### src/rtl/soi_pkg.sv
// Shared types, default widths and helpers for the SoI sample scheduler.
package soi_pkg;

  localparam int DEF_N_SRC  = 4;
  localparam int DEF_DATA_W = 32;
  localparam int DEF_TS_W   = 32;
  localparam int DEF_CNT_W  = 16;
  localparam int DEF_SRC_W  = $clog2(DEF_N_SRC);

  // Record handed to the DPI bridge, at the default widths.
  typedef struct packed {
    logic [DEF_SRC_W-1:0]  src;
    logic [DEF_TS_W-1:0]   ts;
    logic [DEF_DATA_W-1:0] data;
  } soi_rec_t;

  // Output register state: EMPTY has no record, HOLD presents one.
  typedef enum logic {
    OUT_EMPTY = 1'b0,
    OUT_HOLD  = 1'b1
  } out_state_e;

  // a + b clamped to max_v; operands are zero-extended by the caller.
  function automatic logic [31:0] sat_add(input logic [31:0] a,
                                          input logic [31:0] b,
                                          input logic [31:0] max_v);
    logic [32:0] sum;
    sum = {1'b0, a} + {1'b0, b};
    if (sum > {1'b0, max_v}) return max_v;
    return sum[31:0];
  endfunction

endpackage

### src/rtl/soi_sample_sched_if.sv
// Record channel from the scheduler to the DPI bridge.
//
// Handshake: a record transfers on every rising clk edge where out_valid and
// out_ready are both high. While out_valid is high and out_ready is low the
// master keeps out_src/out_ts/out_data stable. out_valid never depends
// combinationally on out_ready. out_* carry no meaning while out_valid is low.
interface soi_sample_sched_if
  import soi_pkg::*;
#(
  parameter int SRC_W  = DEF_SRC_W,
  parameter int TS_W   = DEF_TS_W,
  parameter int DATA_W = DEF_DATA_W
);
  logic              out_valid;
  logic              out_ready;
  logic [SRC_W-1:0]  out_src;
  logic [TS_W-1:0]   out_ts;
  logic [DATA_W-1:0] out_data;

  modport master (output out_valid, output out_src, output out_ts,
                  output out_data, input out_ready);
  modport slave  (input out_valid, input out_src, input out_ts,
                  input out_data, output out_ready);
endinterface

### src/rtl/soi_rr_arb.sv
// Combinational round-robin picker: first requester at or above rr_ptr, with wrap.
module soi_rr_arb
  import soi_pkg::*;
#(
  parameter int N_SRC = DEF_N_SRC,
  parameter int SRC_W = $clog2(N_SRC)
) (
  input  logic [N_SRC-1:0] req,
  input  logic [SRC_W-1:0] rr_ptr,
  output logic             grant_valid,
  output logic [SRC_W-1:0] grant_idx
);

  // Scan N_SRC positions starting at rr_ptr; the first hit wins.
  always_comb begin
    int         pos;
    logic [SRC_W-1:0] idx;
    grant_valid = 1'b0;
    grant_idx   = '0;
    pos         = 0;
    idx         = '0;
    for (int k = 0; k < N_SRC; k++) begin
      pos = int'(rr_ptr) + k;
      if (pos >= N_SRC) pos = pos - N_SRC;
      idx = SRC_W'(pos);
      if (!grant_valid && req[idx]) begin
        grant_valid = 1'b1;
        grant_idx   = idx;
      end
    end
  end

endmodule

### src/rtl/soi_sample_sched.sv
// Shares one DPI observation channel among N_SRC SoI sources: one holding
// slot per source, timestamping, round-robin arbitration and a one-record
// output register with a valid/ready handshake.
module soi_sample_sched
  import soi_pkg::*;
#(
  parameter int N_SRC  = DEF_N_SRC,
  parameter int DATA_W = DEF_DATA_W,
  parameter int TS_W   = DEF_TS_W,
  parameter int CNT_W  = DEF_CNT_W,
  parameter int SRC_W  = $clog2(N_SRC)
) (
  input  logic                    clk,
  input  logic                    rst,
  input  logic [N_SRC-1:0]        src_en,
  input  logic [N_SRC-1:0]        src_valid,
  input  logic [N_SRC*DATA_W-1:0] src_data,
  soi_sample_sched_if.master      out_if,
  output logic [CNT_W-1:0]        drop_cnt,
  output logic                    busy,
  output out_state_e              dbg_state
);

  typedef struct packed {
    logic [TS_W-1:0]   ts;
    logic [DATA_W-1:0] data;
  } slot_t;

  typedef struct packed {
    logic [SRC_W-1:0]  src;
    logic [TS_W-1:0]   ts;
    logic [DATA_W-1:0] data;
  } rec_t;

  localparam logic [CNT_W-1:0] CNT_MAX = '1;

  slot_t            slot_q [N_SRC];
  slot_t            slot_d [N_SRC];
  logic [N_SRC-1:0] full_q, full_d;
  logic [TS_W-1:0]  ts_q, ts_d;
  logic [SRC_W-1:0] rr_q, rr_d;
  out_state_e       state_q, state_d;
  rec_t             out_q, out_d;
  logic [CNT_W-1:0] drop_q, drop_d;

  logic             grant_valid;
  logic [SRC_W-1:0] grant_idx;
  logic             handshake;
  logic             grant_en;
  logic             grant;
  logic [N_SRC-1:0] cap;
  logic [N_SRC-1:0] freed;
  logic [SRC_W:0]   n_drop;

  soi_rr_arb #(
    .N_SRC (N_SRC),
    .SRC_W (SRC_W)
  ) u_arb (
    .req         (full_q),
    .rr_ptr      (rr_q),
    .grant_valid (grant_valid),
    .grant_idx   (grant_idx)
  );

  // Output FSM next state, output-register load and round-robin pointer advance.
  always_comb begin
    handshake = (state_q == OUT_HOLD) && out_if.out_ready;
    grant_en  = (state_q == OUT_EMPTY) || handshake;
    grant     = grant_en && grant_valid;
    state_d   = state_q;
    out_d     = out_q;
    rr_d      = rr_q;
    if (grant) begin
      state_d    = OUT_HOLD;
      out_d.src  = grant_idx;
      out_d.ts   = slot_q[grant_idx].ts;
      out_d.data = slot_q[grant_idx].data;
      rr_d       = (grant_idx == SRC_W'(N_SRC - 1)) ? '0 : grant_idx + SRC_W'(1);
    end else if (handshake) begin
      state_d = OUT_EMPTY;
    end
  end

  // Slot capture/release and drop counting; a slot granted this cycle may refill at once.
  always_comb begin
    full_d = full_q;
    slot_d = slot_q;
    n_drop = '0;
    freed  = '0;
    cap    = src_en & src_valid;
    for (int i = 0; i < N_SRC; i++) begin
      if (grant && (grant_idx == SRC_W'(i))) begin
        freed[i]  = 1'b1;
        full_d[i] = 1'b0;
      end
      if (cap[i]) begin
        if (!full_q[i] || freed[i]) begin
          full_d[i]      = 1'b1;
          slot_d[i].ts   = ts_q;
          slot_d[i].data = src_data[i*DATA_W +: DATA_W];
        end else begin
          n_drop = n_drop + (SRC_W+1)'(1);
        end
      end
    end
    drop_d = CNT_W'(sat_add(32'(drop_q), 32'(n_drop), 32'(CNT_MAX)));
    ts_d   = ts_q + TS_W'(1);
  end

  // Control state with synchronous reset; reset drops every pending sample.
  always_ff @(posedge clk) begin
    if (rst) begin
      state_q <= OUT_EMPTY;
      out_q   <= '0;
      full_q  <= '0;
      rr_q    <= '0;
      ts_q    <= '0;
      drop_q  <= '0;
    end else begin
      state_q <= state_d;
      out_q   <= out_d;
      full_q  <= full_d;
      rr_q    <= rr_d;
      ts_q    <= ts_d;
      drop_q  <= drop_d;
    end
  end

  // Slot payload needs no reset: it is only read while its full bit is set.
  always_ff @(posedge clk) begin
    slot_q <= slot_d;
  end

  assign out_if.out_valid = (state_q == OUT_HOLD);
  assign out_if.out_src   = out_q.src;
  assign out_if.out_ts    = out_q.ts;
  assign out_if.out_data  = out_q.data;
  assign drop_cnt         = drop_q;
  assign busy             = (|full_q) || (state_q == OUT_HOLD);
  assign dbg_state        = state_q;

endmodule

### src/flat_wrapper.sv
// flat-port wrapper written by rule: the top's interface ports become plain ports
module soi_sample_sched_flat import soi_pkg::*;
#(
  parameter int N_SRC  = DEF_N_SRC,
  parameter int DATA_W = DEF_DATA_W,
  parameter int TS_W   = DEF_TS_W,
  parameter int CNT_W  = DEF_CNT_W,
  parameter int SRC_W  = $clog2(N_SRC)
)
  (clk, rst, src_en, src_valid, src_data, drop_cnt, busy, dbg_state, out_if_out_valid, out_if_out_src, out_if_out_ts, out_if_out_data, out_if_out_ready);
  soi_sample_sched_if #(.SRC_W(SRC_W), .TS_W(TS_W), .DATA_W(DATA_W)) out_if_i ();
  input  logic clk;
  input  logic rst;
  input  logic [N_SRC-1:0] src_en;
  input  logic [N_SRC-1:0] src_valid;
  input  logic [N_SRC*DATA_W-1:0] src_data;
  output logic [CNT_W-1:0] drop_cnt;
  output logic busy;
  output out_state_e dbg_state;
  output wire logic [$bits(out_if_i.out_valid)-1:0] out_if_out_valid;
  output wire logic [$bits(out_if_i.out_src)-1:0] out_if_out_src;
  output wire logic [$bits(out_if_i.out_ts)-1:0] out_if_out_ts;
  output wire logic [$bits(out_if_i.out_data)-1:0] out_if_out_data;
  input wire logic [$bits(out_if_i.out_ready)-1:0] out_if_out_ready;
  assign out_if_out_valid = out_if_i.out_valid;
  assign out_if_out_src = out_if_i.out_src;
  assign out_if_out_ts = out_if_i.out_ts;
  assign out_if_out_data = out_if_i.out_data;
  assign out_if_i.out_ready = out_if_out_ready;
  soi_sample_sched #(.N_SRC(N_SRC), .DATA_W(DATA_W), .TS_W(TS_W), .CNT_W(CNT_W), .SRC_W(SRC_W)) u_core (.clk(clk), .rst(rst), .src_en(src_en), .src_valid(src_valid), .src_data(src_data), .out_if(out_if_i), .drop_cnt(drop_cnt), .busy(busy), .dbg_state(dbg_state));
endmodule
### config.mk
export PLATFORM = asap7
export DESIGN_NAME = soi_sample_sched_flat
export DESIGN_NICKNAME = d
export VERILOG_FILES = /design/src/rtl/soi_pkg.sv /design/src/rtl/soi_sample_sched_if.sv /design/src/rtl/soi_rr_arb.sv /design/src/rtl/soi_sample_sched.sv /design/src/flat_wrapper.sv
export SDC_FILE = /design/constraint.sdc
export NUM_CORES = 1
export LEC_CHECK = 0
export ABC_AREA = 1
export BUFFER_PORTS_ARGS = -buffer_cell BUFx2_ASAP7_75t_R
export CAP_MARGIN = 15
export CORE_ASPECT_RATIO = 1.2
export CORE_UTILIZATION = 53
export CORNER = BC
export DETAILED_ROUTE_END_ITERATION = 7
export PLACE_DENSITY_LB_ADDON = 0.3
export SLEW_MARGIN = 30
export SYNTH_ARGS = -nofsm -noshare
export SYNTH_HDL_FRONTEND = slang
export SYNTH_SLANG_ARGS = --single-unit
### constraint.sdc
# times in ps, capacitances in fF
create_clock -name clk -period 505 [get_ports clk]
set_input_delay 75.75 -clock clk [delete_from_list [all_inputs] [get_ports clk]]
set_output_delay 75.75 -clock clk [all_outputs]
set_load 3 [all_outputs]
### asap7_excerpts/config.mk
# Some lines of asap7/config.mk
# A value set with ?= is a default, which the design's own settings replace.
export DONT_USE_CELLS          = *x1p*_ASAP7* *xp*_ASAP7*
export DONT_USE_CELLS          += SDF* ICG*
export PLACE_DENSITY ?= 0.60
export MIN_ROUTING_LAYER       ?= M2
export MIN_CLK_ROUTING_LAYER   ?= M4
export MAX_ROUTING_LAYER       ?= M7
### asap7_excerpts/tech.lef
# Some lines of asap7/lef/asap7_tech_1x_201209.lef
LAYER M1
  TYPE ROUTING ;
  DIRECTION VERTICAL ;
  PITCH 0.036 ;
  WIDTH 0.018 ;
END M1
LAYER M2
  TYPE ROUTING ;
  DIRECTION HORIZONTAL ;
  WIDTH 0.018 ;
  PITCH 0.045 0.036 ;
END M2
LAYER M3
  TYPE ROUTING ;
  DIRECTION VERTICAL ;
  PITCH 0.036 ;
  WIDTH 0.018 ;
END M3
LAYER M4
  TYPE ROUTING ;
  DIRECTION HORIZONTAL ;
  PITCH 0.048 ;
  WIDTH 0.024 ;
END M4
LAYER M5
  TYPE ROUTING ;
  DIRECTION VERTICAL ;
  PITCH 0.048 ;
  WIDTH 0.024 ;
END M5
LAYER M6
  TYPE ROUTING ;
  DIRECTION HORIZONTAL ;
  PITCH 0.064 ;
  WIDTH 0.032 ;
END M6
LAYER M7
  TYPE ROUTING ;
  DIRECTION VERTICAL ;
  PITCH 0.064 ;
  WIDTH 0.032 ;
  TYPE ROUTING ;
  DIRECTION VERTICAL ;
END M7
# Some lines of asap7/lef/asap7sc7p5t_28_R_1x_220121a.lef
SITE asap7sc7p5t
  CLASS CORE ;
  SIZE 0.054 BY 0.270 ;
END asap7sc7p5t
### asap7_excerpts/setRC.tcl
# Some lines of asap7/setRC.tcl
# Resistance in kohm and capacitance in fF, per um of wire. Final timing uses extracted values instead.
set_layer_rc -layer M2 -resistance 4.62311E-02 -capacitance 1.84542E-01
set_layer_rc -layer M3 -resistance 3.63251E-02 -capacitance 1.53955E-01
set_layer_rc -layer M4 -resistance 2.03083E-02 -capacitance 1.89434E-01
set_layer_rc -layer M5 -resistance 1.93005E-02 -capacitance 1.71593E-01
set_layer_rc -layer M6 -resistance 1.18619E-02 -capacitance 1.76146E-01
set_layer_rc -layer M7 -resistance 1.25311E-02 -capacitance 1.47030E-01
set_wire_rc -signal -resistance 3.23151E-02 -capacitance 1.73323E-01
set_wire_rc -clock -resistance 5.13971E-02 -capacitance 1.44549E-01
### asap7_excerpts/cells.lib
/* Excerpt of the cell library that the flow read, with its values unchanged. It holds, for a
   selection of cell families, the type with the most instances after synthesis (run 1). Some cells
   of the worst setup path after synthesis (run 1) are included. Some of that path's arcs have their
   delay table, with only the index points near the path's slews and loads. Where several tables fit
   an arc's edges, the slowest sets its delay; tables that set no delay on this path are left out.
   Further tables are examples, with their first few index points only. All files have the units and
   conditions of the first. Other cells, attributes and tables are omitted. */
/* asap7/lib/NLDM/asap7sc7p5t_AO_RVT_FF_nldm_211120.lib.gz */
library (asap7sc7p5t_AO_RVT_FF_nldm_211120) {
  delay_model : table_lookup;
  capacitive_load_unit (1,ff);
  leakage_power_unit : "1pW";
  time_unit : "1ps";
  voltage_unit : "1V";
  nom_temperature : 0;
  nom_voltage : 0.77;
  operating_conditions (PVT_0P77V_0C) {
    process : 1;
    temperature : 0;
    voltage : 0.77;
  }
  cell (AO21x1_ASAP7_75t_R) {
    area : 0.08748;
    leakage_power () {
      value : 82.0151;
    }
    pin (Y) {
      direction : output;
      function : "(A1 * A2) + (B)";
    }
    pin (A1) {
      direction : input;
      capacitance : 0.620008;
    }
    pin (A2) {
      direction : input;
      capacitance : 0.634173;
    }
    pin (B) {
      direction : input;
      capacitance : 0.634463;
    }
  }
}
/* asap7/lib/NLDM/asap7sc7p5t_INVBUF_RVT_FF_nldm_220122.lib.gz */
library (asap7sc7p5t_INVBUF_RVT_FF_nldm_211120) {
  lu_table_template (delay_template_7x7_x1) {
    variable_1 : input_net_transition;
    variable_2 : total_output_net_capacitance;
  }
  cell (INVx1_ASAP7_75t_R) {
    area : 0.04374;
    leakage_power () {
      value : 32.6162;
    }
    pin (Y) {
      direction : output;
      function : "!A";
      timing () {
        related_pin : "A";
        timing_sense : negative_unate;
        timing_type : combinational;
        cell_fall (delay_template_7x7_x1) {
          index_1 ("5, 10, 20, 40, 80");
          index_2 ("0.72, 1.44, 2.88, 5.76");
          values ( \
            "4.69356, 6.37879, 9.72935, 16.3992", \
            "5.91043, 7.93671, 11.3697, 17.9746", \
            "7.4414, 10.1602, 14.3589, 21.2492", \
            "9.35102, 13.0167, 18.6943, 27.2499", \
            "11.6061, 16.525, 24.021, 35.6269" \
          );
        }
      }
    }
    pin (A) {
      direction : input;
      capacitance : 0.683716;
    }
  }
}
/* asap7/lib/NLDM/asap7sc7p5t_OA_RVT_FF_nldm_211120.lib.gz */
library (asap7sc7p5t_OA_RVT_FF_nldm_211120) {
  cell (OA21x2_ASAP7_75t_R) {
    area : 0.10206;
    leakage_power () {
      value : 118.393;
    }
    pin (Y) {
      direction : output;
      function : "(A1 * B) + (A2 * B)";
    }
    pin (A1) {
      direction : input;
      capacitance : 0.618357;
    }
    pin (A2) {
      direction : input;
      capacitance : 0.64849;
    }
    pin (B) {
      direction : input;
      capacitance : 0.636321;
    }
  }
}
/* asap7/lib/NLDM/asap7sc7p5t_SIMPLE_RVT_FF_nldm_211120.lib.gz */
library (asap7sc7p5t_SIMPLE_RVT_FF_nldm_250407) {
  lu_table_template (delay_template_7x7) {
    variable_1 : input_net_transition;
    variable_2 : total_output_net_capacitance;
  }
  cell (AND3x1_ASAP7_75t_R) {
    area : 0.08748;
    pin (Y) {
      direction : output;
      function : "(A * B * C)";
      timing () {
        related_pin : "C";
        timing_sense : positive_unate;
        timing_type : combinational;
        cell_rise (delay_template_7x7) {
          index_1 ("10, 20, 40");
          index_2 ("1.44, 2.88, 5.76");
          values ( \
            "20.4043, 24.8589, 32.8505", \
            "21.6116, 26.0782, 34.0846", \
            "23.4116, 27.9541, 36.0842" \
          );
        }
      }
    }
    pin (A) {
      direction : input;
      capacitance : 0.653322;
    }
    pin (B) {
      direction : input;
      capacitance : 0.612447;
    }
    pin (C) {
      direction : input;
      capacitance : 0.645417;
    }
  }
  cell (FAx1_ASAP7_75t_R) {
    area : 0.20412;
    pin (CON) {
      direction : output;
      function : "(!A * !B) + (!A * !CI) + (!B * !CI)";
      timing () {
        related_pin : "CI";
        timing_sense : negative_unate;
        timing_type : combinational;
        when : "(A * !B)";
        cell_fall (delay_template_7x7) {
          index_1 ("20, 40, 80");
          index_2 ("0.72, 1.44, 2.88");
          values ( \
            "15.3452, 18.5059, 24.4997", \
            "19.2568, 23.4233, 30.4684", \
            "24.2047, 29.6151, 38.8998" \
          );
        }
      }
    }
    pin (SN) {
      direction : output;
      function : "(A * B * !CI) + (A * !B * CI) + (!A * B * CI) + (!A * !B * !CI)";
    }
    pin (A) {
      direction : input;
      capacitance : 2.04328;
    }
    pin (B) {
      direction : input;
      capacitance : 2.24198;
    }
    pin (CI) {
      direction : input;
      capacitance : 1.65129;
    }
  }
  cell (NAND2x1_ASAP7_75t_R) {
    area : 0.08748;
    cell_leakage_power : 73.0228;
    leakage_power () {
      value : 73.0228;
    }
    pin (Y) {
      direction : output;
      function : "(!A) + (!B)";
    }
    pin (A) {
      direction : input;
      capacitance : 1.07898;
    }
    pin (B) {
      direction : input;
      capacitance : 1.08055;
    }
  }
  cell (NAND2x2_ASAP7_75t_R) {
    area : 0.1458;
    pin (Y) {
      direction : output;
      function : "(!A) + (!B)";
      timing () {
        related_pin : "A";
        timing_sense : negative_unate;
        timing_type : combinational;
        cell_rise (delay_template_7x7) {
          index_1 ("10, 20");
          index_2 ("2.88, 5.76, 11.52");
          values ( \
            "11.3785, 15.3199, 23.0438", \
            "14.6549, 18.7669, 26.515" \
          );
        }
      }
    }
    pin (A) {
      direction : input;
      capacitance : 2.09909;
    }
    pin (B) {
      direction : input;
      capacitance : 2.22176;
    }
  }
}
/* asap7/lib/NLDM/asap7sc7p5t_SEQ_RVT_FF_nldm_220123.lib */
library (asap7sc7p5t_SEQ_RVT_FF_nldm_220123) {
  lu_table_template (delay_template_7x7) {
    variable_1 : input_net_transition;
    variable_2 : total_output_net_capacitance;
  }
  power_lut_template (passive_power_template_7x1) {
    variable_1 : input_transition_time;
  }
  cell (DFFHQNx1_ASAP7_75t_R) {
    area : 0.2916;
    leakage_power () {
      value : 150.698;
    }
    pin (QN) {
      direction : output;
      function : "IQN";
      timing () {
        related_pin : "CLK";
        timing_sense : non_unate;
        timing_type : rising_edge;
        cell_rise (delay_template_7x7) {
          index_1 ("5, 10");
          index_2 ("0.72, 1.44");
          values ( \
            "33.7549, 37.0862", \
            "35.3278, 38.6193" \
          );
        }
      }
    }
    pin (CLK) {
      direction : input;
      capacitance : 0.52201;
      internal_power () {
        when : "(!D * !QN)";
        fall_power (passive_power_template_7x1) {
          index_1 ("5, 10, 20");
          values ( \
            "0.729938, 0.724046, 0.718802" \
          );
        }
      }
    }
    pin (D) {
      direction : input;
      capacitance : 0.62135;
    }
    ff (IQN,IQNN) {
      clocked_on : "CLK";
      next_state : "!D";
    }
  }
}
Word level (Yosys, flattened, before mapping)
Cells that the tools add are included.

Flip-flop bits (word level): 377. Input bits: 139. Output and inout port bits: 85. Word-level logic and storage cells: 127.

Add/subtract/negate cells: 13. Order comparisons: 10. Eq/ne operators: 3. Mux-type cells: 53. Bitwise operators: 3. Reductions and logical operators: 29.

Operator list (number): 64-bit binary-select mux with 2-bit select (1); 64-bit 2-to-1 mux (2); 32-bit by 1-bit adder with 32-bit output (second input constant) (1); 16-bit 2-to-1 mux (2); 1-bit 2-to-1 mux (28); 3-bit 2-to-1 mux (7); 2-bit 2-to-1 mux (9); 16-bit by 3-bit adder with 17-bit output (1); 17-bit by 16-bit greater-than comparator with 1-bit output (second input constant) (1); 3-bit greater-or-equal comparator (second input constant) (4); 2-bit by 3-bit < comparator with 1-bit output (second input constant) (4); 3-bit by 1-bit adder with 3-bit output (second input constant) (3); 1-bit logical AND (9); 1-bit binary-select mux with 2-bit select (4); 2-bit AND reduction (4); 2-bit by 1-bit subtractor with 2-bit output (second input constant) (4); 1-bit zero test (7); 2-bit by 2-bit adder with 3-bit output (second input constant) (2); 1-bit logical OR (6); 4-bit AND (1); 2-bit == test (second input constant) (2); 4-bit OR reduction (1); 2-bit by 1-bit adder with 3-bit output (second input constant) (1); 2-bit by 3-bit greater-or-equal comparator with 1-bit output (second input constant) (1); 6 further kinds (6).

Depth between registers and ports, before layout
Gate-level depths: netlist (run 1).

Depth after elaboration: 33. Mapped depth: 27. Gate-level depth less buffers: 26.

Cells and area by module
A second synthesis (run 1) with hierarchy kept.

Cells, all modules: 1987. Area, all modules: 250.455 um^2.

Modules (own cells, without submodules): soi_sample_sched (instances 1, cells each 1936, area an instance 244.857 um^2, sequential area each 109.933 um^2); soi_rr_arb (instances 1, cells each 51, area an instance 5.599 um^2, sequential area each 0.000 um^2).

Worst setup path after synthesis (run 1)
No wires, ideal clock.

Path type: register to register. From: register u_core.rr_q[0]. To: register u_core.drop_q[15] (netlist: u_core.drop_cnt[15]). Arrival time: 555.4 ps. Required time: 489.9 ps. Slack: -65.5 ps. Stages on the path, launching flop included: 28. Path buffers: 1. Clock period less this slack: 570.5 ps. Cell sequence: DFFHQNx1 -> BUFx6f -> INVx6 -> NOR2x2 -> NOR2x2 -> NAND2x2 -> INVx2 -> AND2x2 -> NOR2x2 -> INVx1 -> NOR2x1 -> AO21x1 -> INVx1 -> AND2x2 -> FAx1 -> INVx1 -> AND3x1 -> XOR2x2 -> INVx1 -> FAx1 -> FAx1 -> INVx1 -> AND3x1 -> AND2x2 -> AND5x1 -> AND3x1 -> AND3x1 -> OA21x2.

Word-level cells in the longest chain between the ends: 33.

RTL lines: start: declaration (line soi_sample_sched.sv:41) `logic [SRC_W-1:0] rr_q, rr_d;`; start signal: assignment (line soi_sample_sched.sv:123) `rr_q <= rr_d;`; parallel branches: the longest is 28 deep, another holds 2-bit by 1-bit adder with 3-bit output; 3-bit 2-to-1 mux * (line soi_sample_sched.sv:96) `if (cap[i]) begin`; 16-bit by 3-bit adder with 17-bit output * (line soi_pkg.sv:28) `sum = {1'b0, a} + {1'b0, b};`; 17-bit by 16-bit greater-than comparator with 1-bit output (line soi_pkg.sv:29) `if (sum > {1'b0, max_v}) return max_v;`; 1-bit 2-to-1 mux (line soi_pkg.sv:29); 16-bit 2-to-1 mux * (line soi_pkg.sv:30) `return sum[31:0];`; end signal: assignment (line soi_sample_sched.sv:125) `drop_q <= drop_d;`; end: declaration (line soi_sample_sched.sv:44) `logic [CNT_W-1:0] drop_q, drop_d;`.

Mark *: on every way between the ends. The select of a mux whose other input is x is not followed. A chain may end at the register's enable or synchronous reset.

Final worst setup path (run 1)
From: register u_core.rr_q[0]. To: register u_core.drop_q[13] (netlist: u_core.drop_cnt[13]).

Same word-level chain as after synthesis.

Cells and area after synthesis (run 1), for the excerpt's cell types
Cells by type: DFFHQNx1 (number 377, area 109.933 um^2); OA21x2 (number 303, area 30.924 um^2); NAND2x1 (number 282, area 24.669 um^2); AO21x1 (number 274, area 23.970 um^2); INVx1 (number 145, area 6.342 um^2); AND3x1 (number 61, area 5.336 um^2); FAx1 (number 3, area 0.612 um^2); NAND2x2 (number 2, area 0.292 um^2); other types (22) (number 353, area 37.077 um^2); total (number 1800, area 239.156 um^2).

Worst setup path after synthesis (run 1), arc by arc
No wires, ideal clock.

Path type: register to register. Launch clock arrival: 0.0 ps.

Arc by arc: DFFHQNx1 (arc CLK to QN, transitions rise to rise, slew at the input 0.0 ps, load capacitance 1.33 fF, cell delay 35.1 ps, output arrival 35.1 ps); BUFx6f (arc A to Y, transitions rise to rise, slew at the input 16.7 ps, load capacitance 13.89 fF, cell delay 20.2 ps, output arrival 55.2 ps); INVx6 (arc A to Y, transitions rise to fall, slew at the input 17.5 ps, load capacitance 10.67 fF, cell delay 10.6 ps, output arrival 65.8 ps); NOR2x2 (arc B to Y, transitions fall to rise, slew at the input 13.3 ps, load capacitance 3.30 fF, cell delay 11.0 ps, output arrival 76.8 ps); NOR2x2 (arc B to Y, transitions rise to fall, slew at the input 16.9 ps, load capacitance 2.04 fF, cell delay 9.4 ps, output arrival 86.2 ps); NAND2x2 (arc A to Y, transitions fall to rise, slew at the input 14.2 ps, load capacitance 5.12 fF, cell delay 15.9 ps, output arrival 102.1 ps); INVx2 (arc A to Y, transitions rise to fall, slew at the input 21.5 ps, load capacitance 1.91 fF, cell delay 8.1 ps, output arrival 110.2 ps); AND2x2 (arc A to Y, transitions fall to fall, slew at the input 9.7 ps, load capacitance 3.30 fF, cell delay 19.2 ps, output arrival 129.4 ps); NOR2x2 (arc B to Y, transitions fall to rise, slew at the input 11.7 ps, load capacitance 7.54 fF, cell delay 16.3 ps, output arrival 145.6 ps); INVx1 (arc A to Y, transitions rise to fall, slew at the input 26.8 ps, load capacitance 2.82 fF, cell delay 15.6 ps, output arrival 161.3 ps); NOR2x1 (arc A to Y, transitions fall to rise, slew at the input 19.6 ps, load capacitance 2.80 fF, cell delay 15.9 ps, output arrival 177.2 ps); AO21x1 (arc A2 to Y, transitions rise to rise, slew at the input 23.1 ps, load capacitance 3.69 fF, cell delay 24.9 ps, output arrival 202.1 ps); [... 4 more ...]; AND3x1 (arc B to Y, transitions rise to rise, slew at the input 15.4 ps, load capacitance 0.92 fF, cell delay 19.4 ps, output arrival 327.3 ps); XOR2x2 (arc A to Y, transitions rise to rise, slew at the input 10.9 ps, load capacitance 1.76 fF, cell delay 25.8 ps, output arrival 353.1 ps); INVx1 (arc A to Y, transitions rise to fall, slew at the input 10.0 ps, load capacitance 2.24 fF, cell delay 9.9 ps, output arrival 363.0 ps); FAx1 (arc B to CON, transitions fall to rise, slew at the input 13.2 ps, load capacitance 3.57 fF, cell delay 32.3 ps, output arrival 395.2 ps); FAx1 (arc CI to CON, transitions rise to fall, slew at the input 57.0 ps, load capacitance 1.60 fF, cell delay 27.0 ps, output arrival 422.2 ps); INVx1 (arc A to Y, transitions fall to rise, slew at the input 35.3 ps, load capacitance 0.65 fF, cell delay 10.5 ps, output arrival 432.7 ps); AND3x1 (arc C to Y, transitions rise to rise, slew at the input 12.5 ps, load capacitance 1.48 fF, cell delay 20.8 ps, output arrival 453.6 ps); AND2x2 (arc A to Y, transitions rise to rise, slew at the input 14.2 ps, load capacitance 1.44 fF, cell delay 16.4 ps, output arrival 469.9 ps); AND5x1 (arc B to Y, transitions rise to rise, slew at the input 8.6 ps, load capacitance 1.57 fF, cell delay 29.6 ps, output arrival 499.6 ps); AND3x1 (arc A to Y, transitions rise to rise, slew at the input 17.9 ps, load capacitance 1.57 fF, cell delay 22.3 ps, output arrival 521.9 ps); AND3x1 (arc A to Y, transitions rise to rise, slew at the input 14.5 ps, load capacitance 0.61 fF, cell delay 18.1 ps, output arrival 539.9 ps); OA21x2 (arc A1 to Y, transitions rise to rise, slew at the input 9.0 ps, load capacitance 0.62 fF, cell delay 15.5 ps, output arrival 555.4 ps).

Arrival time: 555.4 ps. Required time: 489.9 ps. Slack: -65.5 ps.

==> results of run 1 <==
## layer usage
layer / vias to the layer above / routed length (um) / part of all wire [%]
M1: 6344 / - / -
M2: 8854 / 1940 / 39
M6: 0 / 0 / 0
M5: 0 / 161 / 3.2
M4: 152 / 458 / 9.1
M7: - / 0 / 0
M3: 831 / 2460 / 49
## worst reg2reg max path, stage delays in order, from the launching register on
cell and delay, ps:
DFFHQNx1_ASAP7_75t_R 38, BUFx6f_ASAP7_75t_R 20, INVx6_ASAP7_75t_R 11, NOR2x2_ASAP7_75t_R 11, NOR2x1_ASAP7_75t_R 13, AND2x2_ASAP7_75t_R 18
NOR2x1_ASAP7_75t_R 11, NAND2x1_ASAP7_75t_R 17, INVx1_ASAP7_75t_R 10, OAI21x1_ASAP7_75t_R 14, AND2x2_ASAP7_75t_R 19, AO21x2_ASAP7_75t_R 19
INVx2_ASAP7_75t_R 7, AND2x4_ASAP7_75t_R 15, FAx1_ASAP7_75t_R 39, BUFx3_ASAP7_75t_R 22, AO21x1_ASAP7_75t_R 20, AOI21x1_ASAP7_75t_R 13
INVx2_ASAP7_75t_R 9, FAx1_ASAP7_75t_R 27, FAx1_ASAP7_75t_R 25, INVx1_ASAP7_75t_R 11, AND3x1_ASAP7_75t_R 21, AND2x2_ASAP7_75t_R 18
AND5x2_ASAP7_75t_R 28, AND3x4_ASAP7_75t_R 21, XOR2x2_ASAP7_75t_R 20, AOI21x1_ASAP7_75t_R 8
## worst max path at each step
stage	to	slack (ps)	cells after the start
floorplan	u_core.drop_cnt[15]	-58	26
global placement	u_core.drop_cnt[15]	-16	27
detailed placement	u_core.drop_cnt[15]	-25	28
CTS	u_core.drop_cnt[13]	-2	27
global route	u_core.drop_cnt[13]	-27	27
finish	u_core.drop_cnt[13]	-9	27
## flip-flops by register name (all words and copies together) (netlist names)
register                cells
u_core.out_if.out_ts       32
u_core.full_q               4
u_core.out_if.out_src       2
u_core.slot_q             256
u_core.rr_q                 2
u_core.drop_cnt            16
u_core.dbg_state            1
u_core.out_if.out_data     32
u_core.ts_q                32
## area by class of cell
cell class | instances | area share, %
tap | 170 | 1.85
sequential | 377 | 41.1
multi-input combinational | 1154 | 42.8
clock buffer | 27 | 2.66
timing repair buffer | 296 | 8.79
clock inverter | 6 | 0.294
inverter | 147 | 2.47
## synthesized netlist by cell type, drive strengths merged, types with 8 or more instances
master	number	area (sq um)
INV	147	6.52
NAND2	284	25.0
AOI21	65	7.58
AND2	21	1.84
XOR2	11	1.76
NOR2	56	5.31
NAND3	8	1.41
AO21	274	24.0
DFFHQN	377	110
OA21	303	30.9
OAI21	21	2.45
BUF	122	9.04
AOI211	29	5.07
AND3	61	5.34
## through the flow
step | cells | power [mW]
after floorplan | 1800 | 3.87
after global placement | 2133 | 4.21
after detailed placement | 2133 | 4.23
after CTS | 2172 | 5.01
after global routing | 2177 | 5.16
final | 2177 | 5.01
## cell families (layout without fill, tap and decap cells)
family	count (synthesis)	count (layout)	share of synthesized area (%)
and+or+nand+nor	443	443	17.0
AOI/OAI and AO/OA	695	695	29.4
DFF	377	377	46.0
buffers and inverters	269	476	6.50
adders and majority gates	3	3	0.256
xor gates and xnor gates	13	13	0.872
## cell usage in the layout, fill, tap and decap left out, drive strengths merged
master	count
OR5	3
DFFHQN	377
AOI211	29
AND3	61
AND2	21
AO21	274
XOR2	11
XNOR2	2
NOR2	56
AOI21	65
OA21	303
BUF	323
OA211	3
AND4	3
INV	152
OAI21	21
NOR3	4
CKINVDC	1
AND5	1
OR4	2
NAND3	8
NAND2	284
FA	3
## report_power, final
| part | internal (mW) | switching [mW] |
|---|---|---|
| Combinational | 1.19 | 1.23 |
| Sequential | 1.60 | 0.188 |
| Clock | 0.405 | 0.395 |
| Total | 3.19 | 1.81 |
## what timing repair did
action                                  CTS  global route
endpoints found under the setup margin    2            14
setup buffers                             6             5
resized for setup                         1             2
endpoints found under the hold margin     0             0
pin swaps                                13             5
==> results.md, run 1 <==
* Worst Hold Depth at 2
* Routing layer with the top usage in global route: M2
* Sequential Area at 110 sq um
* Period minus WS final at 514 ps
* Placed standard-cell area at 258 sq um
* Total of hold buffers inserted after clock tree synthesis at 0
* Die width at 21.4 um
* Library cells used by synthesis at 30
* Share of layout cells above drive strength 1 at 34.9%
* Maximum number of pins on one net before global-route repair at 132
* RSZ-0062 raised after global routing: yes
* First DRT Iteration DRCs at 286
* Post-synthesis average cell area at 0.133 sq um
* Buffers from clock root to sink, at most at 3
* Standard-cell row count at 85
* Crit path DAT at 570 ps
* Data required time of the critical path at 561 ps
* Max frequency at 1950 MHz
* Post-synthesis async set-or-reset flop share at 0%
* Clock edge transition at the registers on the reported setup and hold paths at 22 ps
* Ratio of routed vias to standard cells at 7.43
* Crit path from: u_core.rr_q[0]
* M2 layer usage reported by global route at 25.9%
* Total global routing track utilization at 11.0%
* CP delay by family, top: simple AND/OR/NAND/NOR gates
* Ratio of final minimum period to clock period at 102%
* Weighted congestion at the end of routability-driven global placement at 0.558
* Transition time at the pin with the least slew margin at 206 ps
* Maximum vdd drop at 0.0111 V
* Clk Latency, worst-skew pair at 71 ps
* Critical-path top delay cell: FAx1_ASAP7_75t_R
* Category of the worst setup path capture point: register
* Crit-path max FO at 8
* Final-stage net count at 2137
* Number of remaining DRC errors at 0
* Leakage at 161 nW
* Clock tree from TritonCTS: done
* Worst Clk Skew at 7.24 ps
* CTS Buf Count at 19
* Hold Vio Cnt, Final at 0
* Post-synthesis cell area at 239 sq um
* Detailed Route WL at 5.02 mm
* M4 track utilization from global routing at 2.15%
* Class of the most critical setup path: register to register
* Vertical extent of the die at 25.3 um
* Average routed wire per standard cell at 2.31 um
* Minimum setup slack after placement at -24.8 ps
* Capture endpoint of the worst hold path: u_core.slot_q[14]
* Worst r2r dst: u_core.drop_cnt[13]
* First-pass iteration count of the detailed router at 4
* Min-Delay Startpoint: src_data[110]
* Boundary pin count at 224
* Net count after synthesis at 1942
* Violations in the final reports: negative setup slack
* Filler Cell Count at 2332
* RR Startpoint: u_core.rr_q[0]
* Count of buffer and inverter cells on the critical path at 7
* Starting density of the core at 53.9%
* M3 track utilization from global routing at 22.8%
* Full die area at 541 sq um
* Sum Neg Setup Slack at -15.7 ps
* Tightest Hold Check Type: input port to register
* Most used DFF post-synth: DFFHQNx1_ASAP7_75t_R
* Root Buffer: BUFx8_ASAP7_75t_R
* Setup-failing EPs final at 3
* Area occupied by multi-input gates at 115 sq um
* Count of H-tree levels built during CTS at 1
* Reg2reg setup slack at -9 ps
* Seq/Total Area, Yosys at 46.0%
* Count of state elements after synthesis at 377
* Ant. Diodes at 0
* Number of port buffers at 223
* Number of sinks driven by the clock tree at 377
* GRT overflow at 0
* Least setup slack across all paths after layout at -8.68 ps
* Max cap viols at 0
* Number of vias after detailed routing at 16200
* Wire length of the first global-routing pass at 7.86 mm
* Worst slack on hold paths at 16.7 ps
* Core area at 444 sq um
* End-of-flow core utilization at 60.3%
* Count of nets left with antenna violations after detail routing at 0
* Placed wire-length estimate at 3.24 mm
* Slowest stage delay, CP at 38 ps
* Total power density per cell area at 18700 mW/mm^2
* Worst reg2reg path depth at 27
* Via count of the first global-routing pass at 15300
* Area Overhead vs Synth at 11.9%
* Cell area after layout at 268 sq um
* Status: complete, but fails checks
* Crit path launch type: register
* Max Slew Vio Count at 0
* Yosys warns at 1
* Relative max-transition margin at 35.6%
* Cell count after synthesis at 1800
No activity file was read; power rests on OpenSTA's default activity.
==> inputs of run 2 (changes only) <==
Settings changed: CORE_ASPECT_RATIO 1.2 to 0.75, CORE_UTILIZATION 53 to 59.
Clock period 505 ps to 550 ps, I/O delays scaled along.
==> results.md, run 2 (same netlist as run 1, synthesis figures left out) <==
* Status: finished clean
* Weighted congestion at the end of routability-driven global placement at 0.575 (+3.1%)
* Ant. Diodes at 0 (unchanged)
* Count of buffer and inverter cells on the critical path at 8 (+1)
* Clk Latency, worst-skew pair at 69 ps (about the same)
* Largest reg by FF count: u_core.slot_q
* Max cap viols at 0 (unchanged)
* Critical-path top delay cell: FAx1_ASAP7_75t_R
* Wire length of the first global-routing pass at 7.70 mm (-2.1%)
* Ratio of final minimum period to clock period at 97.8% (-4.0 points)
* Final-stage net count at 2102 (-1.6%)
* Total power density per cell area at 17300 mW/mm^2 (-7.3%)
* Full die area at 491 sq um (-9.2%)
* Placed wire-length estimate at 3.13 mm (-3.5%)
* Number of cells on the critical path at 28 (+3.7%)
* Core area at 401 sq um (-9.6%)
* Setup-failing EPs final at 0 (-3)
* Root Buffer: BUFx8_ASAP7_75t_R
* Total global routing track utilization at 11.8% (+0.82 points)
* Commonest non-fill, non-tap cells in the layout: DFFHQNx1_ASAP7_75t_R (377), OA21x2_ASAP7_75t_R (303), NAND2x1_ASAP7_75t_R (277)
* Leakage at 157 nW (-2.5%)
* Worst r2r dst: u_core.drop_cnt[13]
* Slowest stage delay, CP at 40 ps (about the same)
* Class of the most critical setup path: register to register
* Number of sinks driven by the clock tree at 377 (unchanged)
* CP delay by family, top: simple AND/OR/NAND/NOR gates
* Die width at 25.2 um (+18%)
* Sum Neg Setup Slack at 0 ps (+15.7 ps)
* Data required time of the critical path at 606 ps (+45 ps)
* Min-Delay Startpoint: src_data[43]
* Hold Vio Cnt, Final at 0 (unchanged)
* Starting density of the core at 59.6% (+5.7 points)
* Maximum number of pins on one net before global-route repair at 132 (unchanged)
* Tightest Hold Check Type: input port to register
* Count of H-tree levels built during CTS at 1 (unchanged)
* Worst Clk Skew at 6.40 ps (-0.834 ps)
* Boundary pin count at 224 (unchanged)
* Transition time at the pin with the least slew margin at 208 ps (+1.85 ps)
* Clock edge transition at the registers on the reported setup and hold paths at 17 ps (-5 ps)
* Number of port buffers at 223 (unchanged)
* Buffers from clock root to sink, at most at 3 (unchanged)
* First-pass iteration count of the detailed router at 4 (unchanged)
* Crit-path max FO at 9 (+1)
* Crit path launch type: register
* Count of nets left with antenna violations after detail routing at 0 (unchanged)
* Category of the worst setup path capture point: register
* Maximum vdd drop at 0.00625 V (-44%)
* RR Startpoint: u_core.rr_q[0]
* Max frequency at 1860 MHz (-4.5%)
* Worst Hold Depth at 2 (unchanged)
* Vertical extent of the die at 19.4 um (-23%)
* Most frequent standard cell in the layout excluding fill and tap cells: DFFHQNx1_ASAP7_75t_R
* Worst slack on hold paths at 25.9 ps (+9.18 ps)
* Via count of the first global-routing pass at 15100 (-1.6%)
* Total of hold buffers inserted after clock tree synthesis at 0 (unchanged)
* Relative max-transition margin at 35.0% (-0.58 points)
* Clock tree from TritonCTS: done
* Crit path DAT at 594 ps (+24 ps)
* Capture endpoint of the worst hold path: u_core.slot_q[139]
* Share of layout cells above drive strength 1 at 33.7% (-1.3 points)
* Period minus WS final at 538 ps (+24.0 ps)
* Detailed Route WL at 4.93 mm (-1.8%)
* Standard-cell row count at 64 (-25%)
* CTS Buf Count at 19 (unchanged)
* Ratio of routed vias to standard cells at 7.76 (+4.4%)
* Max Slew Vio Count at 0 (unchanged)
* Number of remaining DRC errors at 0 (unchanged)
* Area Overhead vs Synth at 9.96%
* Max reg flops at 256 (unchanged)
* First DRT Iteration DRCs at 281 (-1.7%)
* Average routed wire per standard cell at 2.35 um (+1.8%)
* Reg2reg setup slack at 12 ps (+21 ps)
* GRT overflow at 0 (unchanged)
* Worst reg2reg path depth at 28 (+3.7%)
* Number of vias after detailed routing at 16300 (+0.71%)
run 2: cell types whose count changed in the layout (fill, tap and decap cells not counted), moves of 2 or more:
cell / previous run / this run
BUFx6f_ASAP7_75t_R: 15 / 10
BUFx4f_ASAP7_75t_R: 1 / 5
INVx3_ASAP7_75t_R: 3 / 1
BUFx3_ASAP7_75t_R: 59 / 29
run 2: how the worst max path moves through the flow:
stage	startpoint	end	slack [ps]
2_1_floorplan	u_core.rr_q[0]	u_core.drop_cnt[15]	-13
3_3_place_gp	u_core.rr_q[0]	u_core.drop_cnt[15]	8
3_5_place_dp	u_core.rr_q[0]	u_core.drop_cnt[15]	-4
4_1_cts	u_core.rr_q[0]	u_core.drop_cnt[13]	7
5_1_grt	u_core.rr_q[0]	u_core.drop_cnt[13]	-3
6_report	u_core.rr_q[0]	u_core.drop_cnt[13]	12
run 2: worst register-to-register path: cells and delay by family (launching register included):
family                   cells  stage delay, ps
adder cells (fa/ha/maj)      3              92
AND/OR/NAND/NOR             12             211
buffers and inverters        8              91
AO/OA/AOI/OAI                3              44
flip-flops                   1              38
XOR/XNOR                     2              50
run 2: metal layers:
metal | GRT usage (%) | up-vias | wire, um
M3 | 23.6 | 966 | 2310
M7 | 0 | - | 0
M1 | - | 6275 | -
M5 | 2.56 | 0 | 181
M4 | 2.64 | 197 | 523
M6 | 0 | 0 | 0
M2 | 28.7 | 8858 | 1910
run 2: report_power, final:
| group | internal [mW] | switching [mW] | leakage, nW |
|---|---|---|---|
| sequential | 1.47 | 0.174 | 57.7 |
| combinational | 1.06 | 1.11 | 91.6 |
| clock | 0.384 | 0.359 | 7.66 |
| total | 2.91 | 1.65 | 157 |
run 2: per-stage QoR:
| stage | total power [mW] | area [sq um] | utilization (%) | worst slack [ps] | instances |
|---|---|---|---|---|---|
| 4_1_cts | 4.56 | 262 | 65.3 | 6.57 | 2091 |
| 5_1_grt | 4.70 | 263 | 65.5 | -2.78 | 2100 |
| 2_1_floorplan | 3.55 | 240 | - | -12.7 | 1800 |
| 3_3_place_gp | 3.83 | 254 | 63.3 | 8.29 | 2058 |
| 3_5_place_dp | 3.83 | 254 | 63.3 | -3.88 | 2058 |
| 6_report | 4.56 | 263 | 65.5 | 12.4 | 2100 |
run 2: final cells by class:
cell class                 instances  area (sq um)
clock inverter                     3         0.539
fill                            2034           138
multi-input combinational       1154           114
tap                              128          3.73
timing repair buffer             261          20.2
clock buffer                      30          7.52
sequential                       377           110
inverter                         147          6.60
run 2: timing repair:
item                                    4_1_cts  5_1_grt
endpoints found under the setup margin        1        2
resized for setup                             0        1
pin swaps                                     2        5
cloned                                        0        0
setup buffers                                 0        9
==> inputs of run 3 (changes only) <==
Settings changed: CELL_PAD_IN_SITES_DETAIL_PLACEMENT from default to 1, CELL_PAD_IN_SITES_GLOBAL_PLACEMENT from default to 1, CORE_UTILIZATION 59 to 47.
==> results.md, run 3 (same netlist as run 1, synthesis figures left out) <==
* Die width at 28.0 um (+11%)
* Share of layout cells above drive strength 1 at 33.7% (+0.050 points)
* Via count of the first global-routing pass at 15700 (+4.0%)
* Cells resized by post-CTS repair at 0 (unchanged)
* Sum Neg Setup Slack at 0 ps (unchanged)
* Starting density of the core at 47.4% (-12 points)
* Category of the worst setup path capture point: register
* Number of sinks driven by the clock tree at 377 (unchanged)
* Transition time at the pin with the least slew margin at 234 ps (+26.2 ps)
* Routed length on M2 at 2.27 mm (+18%)
* Full die area at 604 sq um (+23%)
* Number of vias after detailed routing at 16300 (+0.074%)
* Post-placement cell count at 2113 (+2.7%)
* Weighted congestion at the end of routability-driven global placement at 0.549 (-4.6%)
* Count of nets left with antenna violations after detail routing at 0 (unchanged)
* Max Slew Vio Count at 0 (unchanged)
* Hold Vio Cnt, Final at 0 (unchanged)
* Clock tree from TritonCTS: done
* Worst reg2reg path depth at 27 (-3.6%)
* Area Overhead vs Synth at 10.8%
* Commonest non-fill, non-tap cells in the layout: DFFHQNx1_ASAP7_75t_R (377), OA21x2_ASAP7_75t_R (303), NAND2x1_ASAP7_75t_R (277)
* Slowest stage delay, CP at 41 ps (about the same)
* Count of H-tree levels built during CTS at 1 (unchanged)
* Clk Latency, worst-skew pair at 69 ps (about the same)
* Critical-path top delay cell: FAx1_ASAP7_75t_R
* GRT overflow at 0 (unchanged)
* Reg2reg setup slack at 16 ps (+4 ps)
* Final-stage net count at 2103 (+0.048%)
* Total power density per cell area at 17500 mW/mm^2 (+0.88%)
* Detailed Route WL at 5.43 mm (+10%)
* Ratio of routed vias to standard cells at 7.56 (-2.5%)
* Number of port buffers at 223 (unchanged)
* Largest reg by FF count: u_core.slot_q
* Number of remaining DRC errors at 0 (unchanged)
* First DRT Iteration DRCs at 276 (-1.8%)
* Ratio of final minimum period to clock period at 97.0% (-0.73 points)
* Crit path launch type: register
* Crit path from: u_core.rr_q[0]
* End-of-flow core utilization at 52.5% (-13 points)
* Worst slack on hold paths at 26.0 ps (+0.138 ps)
* Class of the most critical setup path: register to register
* Non-filler instance count after layout at 2156 (+2.7%)
* Max reg flops at 256 (unchanged)
* Tightest Hold Check Type: input port to register
* Boundary pin count at 224 (unchanged)
* Wire length of the first global-routing pass at 8.39 mm (+9.0%)
* Maximum number of pins on one net before global-route repair at 132 (unchanged)
* Worst Clk Skew at 7.79 ps (+1.38 ps)
* Total of hold buffers inserted after clock tree synthesis at 0 (unchanged)
* Buffers from clock root to sink, at most at 3 (unchanged)
* Data required time of the critical path at 605 ps (about the same)
* Wire length on M3 at 2.55 mm (+10%)
* Setup-failing EPs final at 0 (unchanged)
* Placed wire-length estimate at 3.49 mm (+12%)
* Total power at 4.64 mW (+1.7%)
* RR Startpoint: u_core.rr_q[0]
* Standard-cell row count at 72 (+13%)
* Total global routing track utilization at 10.7% (-1.1 points)
* Routed length on M4 at 453 um (-13%)
* First-pass iteration count of the detailed router at 3 (-1)
* Worst r2r dst: u_core.drop_cnt[13]
* Last element of the critical path: u_core.drop_cnt[13]
* Vertical extent of the die at 21.5 um (+11%)
* Max frequency at 1870 MHz (+0.76%)
* Root Buffer: BUFx8_ASAP7_75t_R
* Leakage at 158 nW (+0.37%)
* Average routed wire per standard cell at 2.52 um (+7.3%)
* Max cap viols at 0 (unchanged)
* Crit-path max FO at 10 (+1)
* Ant. Diodes at 0 (unchanged)
* # Post-CTS Setup Buffers at 0 (unchanged)
* Core area at 505 sq um (+26%)
* Filler Cell Count at 3374 (+66%)
* Relative max-transition margin at 26.8% (-8.2 points)
* Clock edge transition at the registers on the reported setup and hold paths at 16 ps (about the same)
* Maximum vdd drop at 0.0158 V (+150%)
* Most frequent standard cell in the layout excluding fill and tap cells: DFFHQNx1_ASAP7_75t_R
* Period minus WS final at 534 ps (-4.04 ps)
* Status: finished clean
* Crit path DAT at 589 ps (-5 ps)
* CTS Buf Count at 20 (+1)
## run 3: changes by cell type in the layout (fill, tap and decap cells not counted), moves of 2 or more
| cell | before | now |
|---|---|---|
| INVx3_ASAP7_75t_R | 1 | 5 |
| BUFx2_ASAP7_75t_R | 224 | 222 |
| BUFx16f_ASAP7_75t_R | 16 | 18 |
| BUFx4f_ASAP7_75t_R | 5 | 3 |
## run 3: per-stage QoR
stage / setup WS (ps) / cell area [sq um]
final: 16.4 / 265
after global routing: -5.72 / 265
after CTS: 0.630 / 264
after detailed placement: -0.157 / 256
after global placement: 6.70 / 256
after floorplan: -12.7 / 240
## run 3: final cells by class
class	instances	area, sq um	share of cell area, %
timing repair buffer	261	20.2	7.61
inverter	147	6.59	2.49
multi-input combinational	1154	114	43.2
tap	181	5.28	1.99
sequential	377	110	41.5
clock buffer	29	8.02	3.02
clock inverter	7	0.685	0.258
## run 3: per-layer routing
metal	GRT usage, %	vias to the layer above	share of wire (%)
M7	0	-	0
M6	0	0	0
M5	1.89	0	3.0
M4	2.08	178	8.3
M3	21.5	759	47
M2	26.3	9092	42
M1	-	6279	-
## run 3: critical path: cells and delay by family (launching register included)
| kind | cells | cell delay [ps] |
|---|---|---|
| xor+xnor | 2 | 50 |
| simple gates | 12 | 212 |
| compound gates | 3 | 43 |
| flops | 1 | 39 |
| buf+inv | 7 | 79 |
| fa+ha+maj | 3 | 91 |
## run 3: power breakdown
part	switching, mW	internal [mW]	total (mW)
clock	0.377	0.420	0.797
sequential	0.174	1.47	1.65
combinational	1.13	1.06	2.20
## run 3: worst min path at each step
stage | start | to | slack [ps] | cells past startpoint
floorplan | u_core.slot_q[177] | u_core.slot_q[177] | 34 | 1
global route | src_data[55] | u_core.slot_q[151] | 21 | 2
global placement | u_core.slot_q[178] | u_core.slot_q[178] | 35 | 1
finish | src_data[116] | u_core.slot_q[20] | 26 | 2
CTS | src_data[0] | u_core.slot_q[192] | 23 | 2
detailed placement | u_core.slot_q[177] | u_core.slot_q[177] | 36 | 1
